File: config.mk
export PLATFORM = asap7
export DESIGN_NAME = uart_tx
export DESIGN_NICKNAME = d
export VERILOG_FILES = /design/src/rtl/uart_pkg.sv /design/src/rtl/uart_baud_gen.sv /design/src/rtl/uart_tx.sv
export SDC_FILE = /design/constraint.sdc
export NUM_CORES = 1
export LEC_CHECK = 0
export ABC_AREA = 1
export ABC_CLOCK_PERIOD_IN_PS = 280
export BUFFER_PORTS_ARGS = -buffer_cell BUFx4_ASAP7_75t_R
export CAP_MARGIN = 25
export CORE_UTILIZATION = 50
export CORNER = TC
export CTS_CLUSTER_DIAMETER = 5
export DETAILED_ROUTE_END_ITERATION = 12
export PLACE_DENSITY_LB_ADDON = 0.08
export SLEW_MARGIN = 20
export SYNTH_ARGS = -nofsm -noshare
export SYNTH_HDL_FRONTEND = slang
export SYNTH_SLANG_ARGS = --single-unit
File: constraint.sdc
# times in ps, capacitances in fF
create_clock -name clk -period 280 [get_ports clk]
set_input_delay 56 -clock clk [delete_from_list [all_inputs] [get_ports clk]]
set_output_delay 56 -clock clk [all_outputs]
set_load 0.5 [all_outputs]
File: src/rtl/uart_pkg.sv
// Shared definitions for the UART transmitter: FSM state encoding, line
// levels of the framing bits, frame length and the parity helper.
// Build option: define UART_TX_PARITY_EN to add an even-parity bit between
// the last data bit and the stop bit (11-bit frames instead of 10).
package uart_pkg;

    typedef enum logic [2:0] {
        IDLE   = 3'd0,
        START  = 3'd1,
        DATA   = 3'd2,
        PARITY = 3'd3,
        STOP   = 3'd4
    } uart_state_t;

    localparam logic START_BIT = 1'b0;
    localparam logic STOP_BIT  = 1'b1;

`ifdef UART_TX_PARITY_EN
    localparam int FRAME_BITS = 11;
`else
    localparam int FRAME_BITS = 10;
`endif

    // Even parity: the parity bit makes the total count of ones even.
    function automatic logic even_parity(input logic [7:0] data);
        return ^data;
    endfunction

endpackage

File: src/rtl/uart_baud_gen.sv
// Bit-period timer: tick is high on the last clk cycle of every
// CLKS_PER_BIT-cycle bit period. restart forces the next cycle to be the
// first cycle of a fresh bit period, aligning the timer to a new frame.
module uart_baud_gen #(
    parameter int CLKS_PER_BIT = 868
) (
    input  logic clk,
    input  logic rst,
    input  logic restart,
    output logic tick
);

    localparam int                CNT_W = $clog2(CLKS_PER_BIT);
    localparam logic [CNT_W-1:0]  LAST  = CNT_W'(CLKS_PER_BIT - 1);

    logic [CNT_W-1:0] cnt;

    // Count 0..CLKS_PER_BIT-1 and wrap; restart realigns to zero.
    // NOTE: state is updated with <= so every flop samples pre-edge values.
    always_ff @(posedge clk or negedge rst) begin
        if (!rst) begin
            cnt <= '0;
        end else if (restart || cnt == LAST) begin
            cnt <= '0;
        end else begin
            cnt <= cnt + CNT_W'(1);
        end
    end

    assign tick = (cnt == LAST);

endmodule

File: src/rtl/uart_tx.sv
// UART transmitter: FIFO_DEPTH-byte input FIFO feeding a start/8N/stop
// serialiser with a registered, idle-high tx line.
// Build option: UART_TX_PARITY_EN (see uart_pkg) enables an even-parity
// bit through the PARITY state; without it PARITY is never entered.
module uart_tx
    import uart_pkg::*;
#(
    parameter int CLKS_PER_BIT = 868,
    parameter int FIFO_DEPTH   = 4
) (
    input  logic       clk,
    input  logic       rst,
    input  logic [7:0] tx_data,
    input  logic       tx_valid,
    output logic       tx_ready,
    output logic       tx,
    output logic       busy
);

    localparam int               PTR_W     = $clog2(FIFO_DEPTH);
    localparam int               CNT_W     = PTR_W + 1;
    localparam logic [CNT_W-1:0] FULL_CNT  = CNT_W'(FIFO_DEPTH);
    localparam bit               PARITY_EN = (FRAME_BITS == 11);

    // FIFO
    logic [7:0]       fifo_mem [FIFO_DEPTH];
    logic [PTR_W-1:0] wr_ptr;
    logic [PTR_W-1:0] rd_ptr;
    logic [CNT_W-1:0] fifo_cnt;
    logic [CNT_W-1:0] cnt_next;
    logic             fifo_empty;
    logic             push;
    logic             pop;

    // Serialiser
    uart_state_t      state;
    uart_state_t      state_next;
    logic [7:0]       data_q;
    logic [2:0]       bit_idx;
    logic             tick;
    logic             restart;
    logic             tx_next;

    assign push       = tx_valid && tx_ready;
    assign fifo_empty = (fifo_cnt == '0);

    uart_baud_gen #(
        .CLKS_PER_BIT(CLKS_PER_BIT)
    ) u_baud_gen (
        .clk    (clk),
        .rst    (rst),
        .restart(restart),
        .tick   (tick)
    );

    // Occupancy after this edge; push and pop together leave it unchanged.
    // NOTE: every path assigns a default first, so no latch is inferred.
    always_comb begin
        cnt_next = fifo_cnt;
        case ({push, pop})
            2'b10:   cnt_next = fifo_cnt + CNT_W'(1);
            2'b01:   cnt_next = fifo_cnt - CNT_W'(1);
            default: cnt_next = fifo_cnt;
        endcase
    end

    // Byte storage; only slots between rd_ptr and wr_ptr are ever read.
    // NOTE: the array is not reset -- fifo_cnt alone says what is valid.
    always_ff @(posedge clk) begin
        if (push) begin
            fifo_mem[wr_ptr] <= tx_data;
        end
    end

    // FIFO pointers and occupancy; pointers wrap naturally (power-of-two depth).
    always_ff @(posedge clk or negedge rst) begin
        if (!rst) begin
            wr_ptr   <= '0;
            rd_ptr   <= '0;
            fifo_cnt <= '0;
        end else begin
            if (push) wr_ptr <= wr_ptr + PTR_W'(1);
            if (pop)  rd_ptr <= rd_ptr + PTR_W'(1);
            fifo_cnt <= cnt_next;
        end
    end

    // FSM state register.
    always_ff @(posedge clk or negedge rst) begin
        if (!rst) begin
            state <= IDLE;
        end else begin
            state <= state_next;
        end
    end

    // Next state; a pop loads the shifter and restarts the bit timer.
    always_comb begin
        state_next = state;
        pop        = 1'b0;
        restart    = 1'b0;
        case (state)
            IDLE: begin
                if (!fifo_empty) begin
                    pop        = 1'b1;
                    restart    = 1'b1;
                    state_next = START;
                end
            end
            START: begin
                if (tick) state_next = DATA;
            end
            DATA: begin
                if (tick && bit_idx == 3'd7) begin
                    state_next = PARITY_EN ? PARITY : STOP;
                end
            end
            PARITY: begin
                if (tick) state_next = STOP;
            end
            STOP: begin
                if (tick) begin
                    if (!fifo_empty) begin
                        pop        = 1'b1;
                        restart    = 1'b1;
                        state_next = START;
                    end else begin
                        state_next = IDLE;
                    end
                end
            end
            default: state_next = IDLE;
        endcase
    end

    // Shifter: capture the head byte on pop, step the bit index per data bit.
    always_ff @(posedge clk or negedge rst) begin
        if (!rst) begin
            data_q  <= '0;
            bit_idx <= '0;
        end else if (pop) begin
            data_q  <= fifo_mem[rd_ptr];
            bit_idx <= '0;
        end else if (state == DATA && tick) begin
            bit_idx <= bit_idx + 3'd1;
        end
    end

    // Line level implied by the current state.
    always_comb begin
        tx_next = STOP_BIT;
        case (state)
            START:   tx_next = START_BIT;
            DATA:    tx_next = data_q[bit_idx];
            PARITY:  tx_next = even_parity(data_q);
            default: tx_next = STOP_BIT;
        endcase
    end

    // Registered outputs; tx trails the FSM by one cycle, and busy is timed
    // so it drops together with the end of the last stop bit on tx.
    always_ff @(posedge clk or negedge rst) begin
        if (!rst) begin
            tx       <= 1'b1;
            busy     <= 1'b0;
            tx_ready <= 1'b0;
        end else begin
            tx       <= tx_next;
            busy     <= (state != IDLE) || !fifo_empty || push;
            tx_ready <= (cnt_next != FULL_CNT);
        end
    end

endmodule
==> results.ini, run 1 <==
[status]
status = finished with violations
failed_checks = setup timing

[timing]
setup_viol = 1
fmaxAchievable_mhz = 3570
fin_crit_ps = 280.1
worst_pin_slew_ps = 132.8
drv_slew = 0
layout_setup_ws_ps = -0.1381
fin_skew_ps = 5.464
hold_viol = 0
period_share_pct = 100.0
rsz0062_at_grt = true
slew_headroom_pct = 58.49
tns_ps = -0.1381

[routing]
drtIter0Drc = 35
vias = 3081
wirelength_um = 768
vias_per_cell = 6.029
drc_errors = 0
wl_per_cell_um = 1.503
ant_nets = 0
drt_first_pass_iters = 2

[global_route]
grt_usage_pct = 7.426
overflow = 0
grt_max_degree = 35
grt_pass1_vias = 2985
grt_pass1_wl_um = 1315

[clocking]
cts_made_buffers = 9
htree_levels = 3
clockBufferDepth = 2
clk_pin_slew_ps = 33
clock-sinks = 66
cts_tree = built
clockRootBuffer = BUFx2
clk_latency_ps = 63

[setup_path]
crit_fanout = 4
r2r_cells = 8
worstReg2RegEnd = tx_ready
critPathCaptureType = flip-flop
r2r-start = u_baud_gen.cnt[0]
critPathLaunchType = flip-flop
reg2reg_slack_ps = -0.1
crit_type = reg2reg
required_ps = 324
crit_arrival_ps = 324

[pwr]
power_density_nw_per_um2 = 26260
ir_worst_vdd_v = 0.007922
leakage_uw = 0.04181

[placed_design]
hpwl_um = 555.5
port_buffers = 13
place.gp.congestion = 0.5355
pre_cts_ws_ps = -0.6740
dp.cells = 486

[die]
core_um2 = 95.53
die_x_um = 11.88
rows = 36
initial_core_util_pct = 51.05
die_y_um = 11.88
die_area_um2 = 141.0
io_pins = 14

[synthesis]
yosysSeqAreaShare_pct = 45.56
yosys.area.top_type = DFFASRHQNx1
synth.top_cell.area_share_pct = 26.43
synth_cell_types = 31
syn_inst = 353
syn_area_um2 = 48.77
ys_seq_elements = 66
synthTopCellsByArea = DFFASRHQNx1 26%, DFFHQNx1 19%, AO21x1 12%, NOR2x1 10%, XOR2x2 3.9%
syn_area_per_cell_um2 = 0.1382
ys_warn_count = 1

[final_layout]
fin_util_pct = 60.03
syn2layout_area_growth_pct = 17.58
final-instance-count-excl-fill = 511
multiInputGateArea_um2 = 23.71
antenna_cells = 0
drive_above_1_share_pct = 25.28
regArea_um2 = 22.22
n_fill_cell = 557
layout.nets = 445

[job]
drv_cap = 0

[min_path]
hp-class = in2async

## final cells by class
class / count / area share [%]
clock buffer: 14 / 1.907
clock inverter: 2 / 0.2543
inverter: 39 / 3.204
multi-input combinational: 233 / 41.34
sequential: 66 / 38.75
tap: 72 / 3.661
tie: 34 / 2.593
timing repair buffer: 51 / 8.289
## through the flow
step	hold slack, ps	power, µW	instance area (µm²)
after CTS	0.2452	1504	56.92
final	16.90	1506	57.34
after floorplan	29.33	1236	50.21
after global routing	12.74	1571	57.34
after global placement	68.17	1346	55.27
after detailed placement	68.74	1351	55.27
## power by group
| group | internal (µW) | total, µW | switching, µW |
|---|---|---|---|
| Sequential | 462 | 560 | 97.8 |
| Combinational | 421 | 793 | 372 |
| Clock | 58.0 | 153 | 95.0 |
| Total | 941 | 1510 | 565 |
## timing repair
item,in CTS,in global routing
gates resized for setup,1,1
gates cloned,0,1
endpoints found under the setup margin,5,8
hold endpoints to repair,0,9
pin swaps,2,3
setup buffers,4,3
hold buffers,0,1
## state kept, by name (all words and copies together) (netlist names)
register and count:
u_baud_gen.cnt 10, data_q 8, tx_ready 1, bit_idx 3
rd_ptr 2, fifo_mem 32, tx 1, state 3
busy 1, fifo_cnt 3, wr_ptr 2
## synth_stat cells, drive strengths merged
library cell / count
BUF: 14
NAND3: 4
AND4: 4
DFFHQN: 32
AO221: 2
AOI21: 10
OAI21: 4
INV: 39
NOR2: 61
OR3: 3
AOI221: 1
AO21: 67
AND3: 15
OR4: 2
NOR3: 6
XNOR2: 2
OA211: 3
TIEHI: 1
AO32: 3
OA21: 3
XOR2: 13
DFFASRHQN: 34
NAND2: 19
AND2: 11
## cells by family (layout without fill, tap and decap cells)
| logic type | Yosys count | count (layout) | synth area share (%) |
|---|---|---|---|
| xor gates and xnor gates | 15 | 15 | 4.963 |
| and+or+nand+nor | 125 | 125 | 25.08 |
| AOI/OAI and AO/OA | 93 | 93 | 18.45 |
| DFF | 66 | 66 | 45.56 |
| other | 1 | 34 | 0.08969 |
| buffers and inverters | 53 | 106 | 5.859 |
## worst max-delay path: stages, from the launching register on
cell         delay [ps]
DFFASRHQNx1          80
NOR2x2               23
NAND3x1              24
OAI21x1              17
NAND3x1              28
XOR2x2               34
AOI21x1              13
AOI21x1              21
NAND3x2              19
## cell usage in the layout (no fill, tap or decap), types with 2 or more instances in the layout
| cell type | n |
|---|---|
| AND2x4 | 2 |
| BUFx4 | 14 |
| BUFx3 | 35 |
| AND4x1 | 4 |
| OAI21x1 | 4 |
| AND2x2 | 9 |
| XNOR2x2 | 2 |
| XOR2x2 | 12 |
| NOR2x1 | 57 |
| TIEHIx1 | 34 |
| NOR2x2 | 4 |
| OA211x2 | 3 |
| BUFx6f | 2 |
| INVx1 | 32 |
| AND3x1 | 15 |
| DFFASRHQNx1 | 34 |
| INVx2 | 6 |
| AOI21x1 | 10 |
| AO221x1 | 2 |
| NAND3x1 | 3 |
| DFFHQNx1 | 32 |
| OA21x2 | 3 |
| OR3x1 | 3 |
| INVx3 | 2 |
| OR4x1 | 2 |
| AO21x1 | 67 |
| NOR3x1 | 6 |
| BUFx2 | 13 |
| AO32x1 | 3 |
| NAND2x1 | 18 |
## layer usage
metal | part of all wire [%] | track usage [%] | routed length [µm]
M2 | 41 | 16.41 | 315
M3 | 51 | 15.25 | 389
M4 | 5.6 | 1.861 | 43
M5 | 2.6 | 2.771 | 20
M6 | 0 | 0 | 0
M7 | 0 | 0 | 0
## worst max path at each step
stage / start / to / slack, ps / cells after the start
after floorplan: state[1] / tx_ready / -22 / 9
after global placement: u_baud_gen.cnt[5] / tx_ready / 2 / 9
after detailed placement: u_baud_gen.cnt[5] / tx_ready / -0.7 / 9
after CTS: u_baud_gen.cnt[0] / tx_ready / 0.6 / 8
after global routing: u_baud_gen.cnt[9] / tx_ready / -9 / 9
final: u_baud_gen.cnt[0] / tx_ready / -0.1 / 8
Power figures use the tool's default switching activity.
==> run 2: changes to the inputs <==
- CORE_UTILIZATION: 50 -> 30
==> run 2 against run 1 <==
The run now ends clean. Non-clock buffer count up 1. Final area rose by 3.2%. Critical path depth up 1. Total power rose by 8.0%. Die area is 54% higher. Sequential share of layout area shrank 1.2 points. Critical path type unchanged. Largest cell class unchanged.
==> results.ini, run 2 (same netlist as run 1, synthesis figures left out) <==
[global_route]
grt_max_degree = 35
grt_pass1_wl_um = 1426
grt_pass1_vias = 2896
overflow = 0
grt_usage_pct = 5.378

[final_layout]
syn2layout_area_growth_pct = 21.38
multiInputGateArea_um2 = 23.77
drive_above_1_share_pct = 25.91
design_area_um2 = 59.19
layout.nets = 446
largestRegisters = fifo_mem (32), u_baud_gen.cnt (10), data_q (8)
regArea_um2 = 22.22
regMostFlops = fifo_mem
largest_reg_flops = 32
layout_common_cells = 67 x AO21x1, 57 x NOR2x1, 38 x BUFx3
final_common_cell = AO21x1
n_fill_cell = 773
antenna_cells = 0

[timing]
fin_crit_ps = 279.0
slew_headroom_pct = 55.75
setup_viol = 0
drv_slew = 0
fin_skew_ps = 5.798
worst_pin_slew_ps = 141.6
fmaxAchievable_mhz = 3585
period_share_pct = 99.63
layout_setup_ws_ps = 1.024
rsz0062_at_grt = true
hold_viol = 0

[setup_path]
crit_type = reg2reg
required_ps = 325
crit_fanout = 3
critPathCaptureType = flip-flop
crit_arrival_ps = 324
critPathLaunchType = flip-flop

[routing]
ant_nets = 0
drt_first_pass_iters = 3
wl_per_cell_um = 1.671
drc_errors = 0
vias = 3114
vias_per_cell = 5.853
wirelength_um = 889
drtIter0Drc = 60

[pwr]
leakage_uw = 0.04416
netSwitchingPower_uw = 588.4
p_seq_share_pct = 34.3
totalPowerFinal_uw = 1627
p_comb_share_pct = 49.1
power_density_nw_per_um2 = 27480
power.share.clock_pct = 16.6
p_int_uw = 1038
p_sw_share_pct = 36.17
ir_worst_vdd_v = 0.005109

[placed_design]
place.gp.congestion = 0.5256
hpwl_um = 620.4
pre_cts_ws_ps = -3.494
port_buffers = 13
place_area_um2 = 56.24

[job]
drv_cap = 0

[die]
die_y_um = 14.75
core_um2 = 157.6
rows = 46
die_area_um2 = 217.6
initial_core_util_pct = 30.94
die_x_um = 14.75
io_pins = 14

[clocking]
clock-sinks = 66
clockRootBuffer = BUFx4
htree_levels = 3
cts_hold_buf = 0
clockBufferDepth = 2
clk_latency_ps = 66
cts_tree = built
clk_pin_slew_ps = 28
cts_made_buffers = 9

[status]
status = finished clean

[min_path]
hp-class = in2async

-- run 2: cell count changes in the layout (fill, tap and decap cells not counted) --
cell / previous run / this run
NAND2x1: 18 / 17
INVx5: 0 / 2
NAND2x2: 1 / 2
BUFx3: 35 / 38
INVx1: 32 / 31
INVx3: 2 / 1
INVx2: 6 / 7
BUFx24: 0 / 2
BUFx4: 14 / 22
BUFx2: 13 / 0
BUFx10: 0 / 1
BUFx6f: 2 / 1
-- run 2: what timing repair did --
action,CTS,global route
setup buffers,2,3
hold endpoints to repair,0,0
resized for setup,0,3
endpoints found under the setup margin,3,10
pin swaps,1,2
-- run 2: metrics by stage --
step	instances	utilization (%)	hold WS, ps	TNS [ps]
after global routing	532	37.56	1.553	-41.91
after global placement	511	35.68	70.57	0
after CTS	529	37.31	3.360	0
final	532	37.56	2.155	0
after floorplan	386	-	29.33	-48.04
after detailed placement	511	35.68	70.10	-3.494
-- run 2: worst paths after layout --
path	from	end	slack (ps)	cells past startpoint
worst max-delay path	u_baud_gen.cnt[4]	tx_ready	1	9
worst min-delay path	rst	data_q[6]	2	1
worst max register to register	u_baud_gen.cnt[4]	tx_ready	1	9
worst min register to register	fifo_mem[0][6]	fifo_mem[0][6]	70	2
max in group asynchronous	rst	tx	224	1
min in group clk	tx_data[7]	fifo_mem[0][7]	18	2
-- run 2: power groups by stage --
stage | clock [µW] | combinational, µW | sequential, µW
final | 271 | 798 | 558
after global routing | 283 | 843 | 567
after CTS | 274 | 799 | 560
after detailed placement | 0 | 796 | 570
after global placement | 0 | 794 | 571
after floorplan | 0 | 671 | 565
-- run 2: worst max-delay path: stages, from the launching register on --
cell and delay (ps):
DFFASRHQNx1 73, BUFx3 28, NAND2x2 11, NOR2x1 12, NAND3x1 20, AOI21x1 21, XOR2x1 35, AOI21x1 19
AOI21x1 21, NAND3x2 19
-- run 2: area by class of cell --
type                            count  area share (%)
Clock buffer                       13           3.571
Clock inverter                      3          0.4680
Inverter                           39           3.128
Multi-Input combinational cell    233           40.15
Sequential cell                    66           37.54
Tap cell                           92           4.532
Tie cell                           34           2.512
Timing Repair Buffer               52           8.103
-- run 2: routing by layer --
metal | share of wire [%] | GRT usage (%) | vias to the layer above | wire length [µm]
M1 | - | - | 1283 | -
M4 | 4.0 | 1.482 | 22 | 36
M7 | 0 | 0 | - | 0
M2 | 47 | 12.87 | 1738 | 417
M6 | 0 | 0 | 0 | 0
M3 | 46 | 9.748 | 71 | 409
M5 | 2.8 | 2.336 | 0 | 25
==> run 3: changes to the inputs <==
- CORE_UTILIZATION: 30 -> 55
==> run 3 against run 2 <==
The run now ends with setup timing unresolved. Non-clock buffer count decreased by 2. Sequential share of layout area up 0.82 points. Register-to-register slack lost 3 ps. Combinational power hardly changed. Critical path type unchanged. Largest power group unchanged.
==> results.ini, run 3 (same netlist as run 1, synthesis figures left out) <==
[timing]
slew_headroom_pct = 57.86
fin_crit_ps = 282.0
period_share_pct = 100.7
holdWs_ps = 14.03
setup_viol = 1
hold_viol = 0
rsz0062_at_grt = true
fin_skew_ps = 7.191
layout_setup_ws_ps = -2.002
worst_pin_slew_ps = 134.8
drv_slew = 0
fmaxAchievable_mhz = 3546

[final_layout]
regMostFlops = fifo_mem
largest_reg_flops = 32
layout_common_cells = 67 x AO21x1, 57 x NOR2x1, 34 x DFFASRHQNx1, 34 x TIEHIx1, 33 x BUFx3
syn2layout_area_growth_pct = 18.77
final_common_cell = AO21x1
drive_above_1_share_pct = 25.57
layout.nets = 444
antenna_cells = 0
largestRegisters = fifo_mem (32), u_baud_gen.cnt (10), data_q (8)
final-instance-count-excl-fill = 506

[die]
initial_core_util_pct = 56.87
io_pins = 14
core_um2 = 85.76
die_x_um = 11.42
rows = 34
die_y_um = 11.42
die_area_um2 = 130.3

[job]
drv_cap = 0

[placed_design]
dp.cells = 480
hpwl_um = 568.5
port_buffers = 13
place.gp.congestion = 0.5224
pre_cts_ws_ps = -3.416

[routing]
drt_first_pass_iters = 4
vias_per_cell = 6.322
wl_per_cell_um = 1.569
ant_nets = 0
vias = 3199
drc_errors = 0
wirelength_um = 794
drtIter0Drc = 61

[setup_path]
worstReg2RegEnd = tx_ready
r2r_cells = 9
crit_fanout = 3
crit_type = reg2reg
r2r-start = u_baud_gen.cnt[4]
critPathLaunchType = flip-flop
reg2reg_slack_ps = -2
crit_arrival_ps = 327
required_ps = 325
critPathCaptureType = flip-flop

[clocking]
clk_pin_slew_ps = 38
cts_made_buffers = 9
clockRootBuffer = BUFx2
htree_levels = 3
cts_tree = built
clockBufferDepth = 2
clk_latency_ps = 65
clock-sinks = 66

[pwr]
leakage_uw = 0.04309
power_density_nw_per_um2 = 27210
ir_worst_vdd_v = 0.007738
totalPowerFinal_uw = 1576

[global_route]
overflow = 0
grt_pass1_vias = 3024
grt_pass1_wl_um = 1330
grt_max_degree = 35
grt_usage_pct = 7.729

[status]
status = finished with violations
failed_checks = setup timing

[min_path]
hp-class = in2async

==> run 3: changes by cell type in the layout (fill, tap and decap cells not counted), sizes merged <==
cell	change
BUF	-3
INV	+1
==> run 3: report_power, final <==
part	total [µW]	switching, µW	internal, µW
clock network	221	108	113
logic	797	376	421
registers	558	96.5	462
==> run 3: stage by stage <==
stage | utilization (%) | cell area [µm²] | TNS [ps]
2_1_floorplan | - | 50.21 | -48.04
5_1_grt | 67.55 | 57.93 | -24.86
6_report | 67.55 | 57.93 | -2.002
3_3_place_gp | 64.11 | 54.98 | -0.2869
3_5_place_dp | 64.11 | 54.98 | -4.992
4_1_cts | 67.36 | 57.77 | -5.646
==> run 3: repair_timing <==
item                       CTS  global route
hold endpoints to repair     1             0
hold buffers                 1             0
setup endpoints to repair    7             6
gates resized for setup      1             2
pin swaps                    9             5
setup buffers                8             1
==> run 3: how the worst max path moves through the flow <==
stage	startpoint	endpoint	slack [ps]	cells past startpoint
final	u_baud_gen.cnt[4]	tx_ready	-2	9
after global routing	u_baud_gen.cnt[4]	tx_ready	-7	9
after CTS	u_baud_gen.cnt[0]	tx_ready	-2	8
after detailed placement	u_baud_gen.cnt[1]	tx_ready	-3	7
after global placement	u_baud_gen.cnt[5]	tx_ready	-0.3	9
after floorplan	state[1]	tx_ready	-22	9
==> run 3: layout make-up <==
cell class / count / area [µm²]
clock inverters: 4 / 0.3353
inverters: 39 / 1.866
flip-flops and latches: 66 / 22.22
well taps: 68 / 1.983
tie cells: 34 / 1.487
repair buffers: 50 / 4.724
multi-input cells: 233 / 23.71
clock buffers: 12 / 1.604
fillers: 466 / 27.83
==> run 3: critical path, cell delays in order, from the launching register on <==
cell	delay, ps
DFFASRHQNx1	71
BUFx3	26
NAND2x1	14
NOR2x1	14
NAND3x1	22
AOI21x1	21
OR4x1	41
AOI21x1	19
NOR2x2	17
NAND3x2	16
==> run 3: layer usage <==
metal	up-vias	global-route usage [%]	wire, µm
M7	-	0	0
M6	0	0	0
M5	2	2.394	18
M4	20	1.894	53
M3	136	16.14	410
M2	1760	17.17	310
M1	1281	-	-
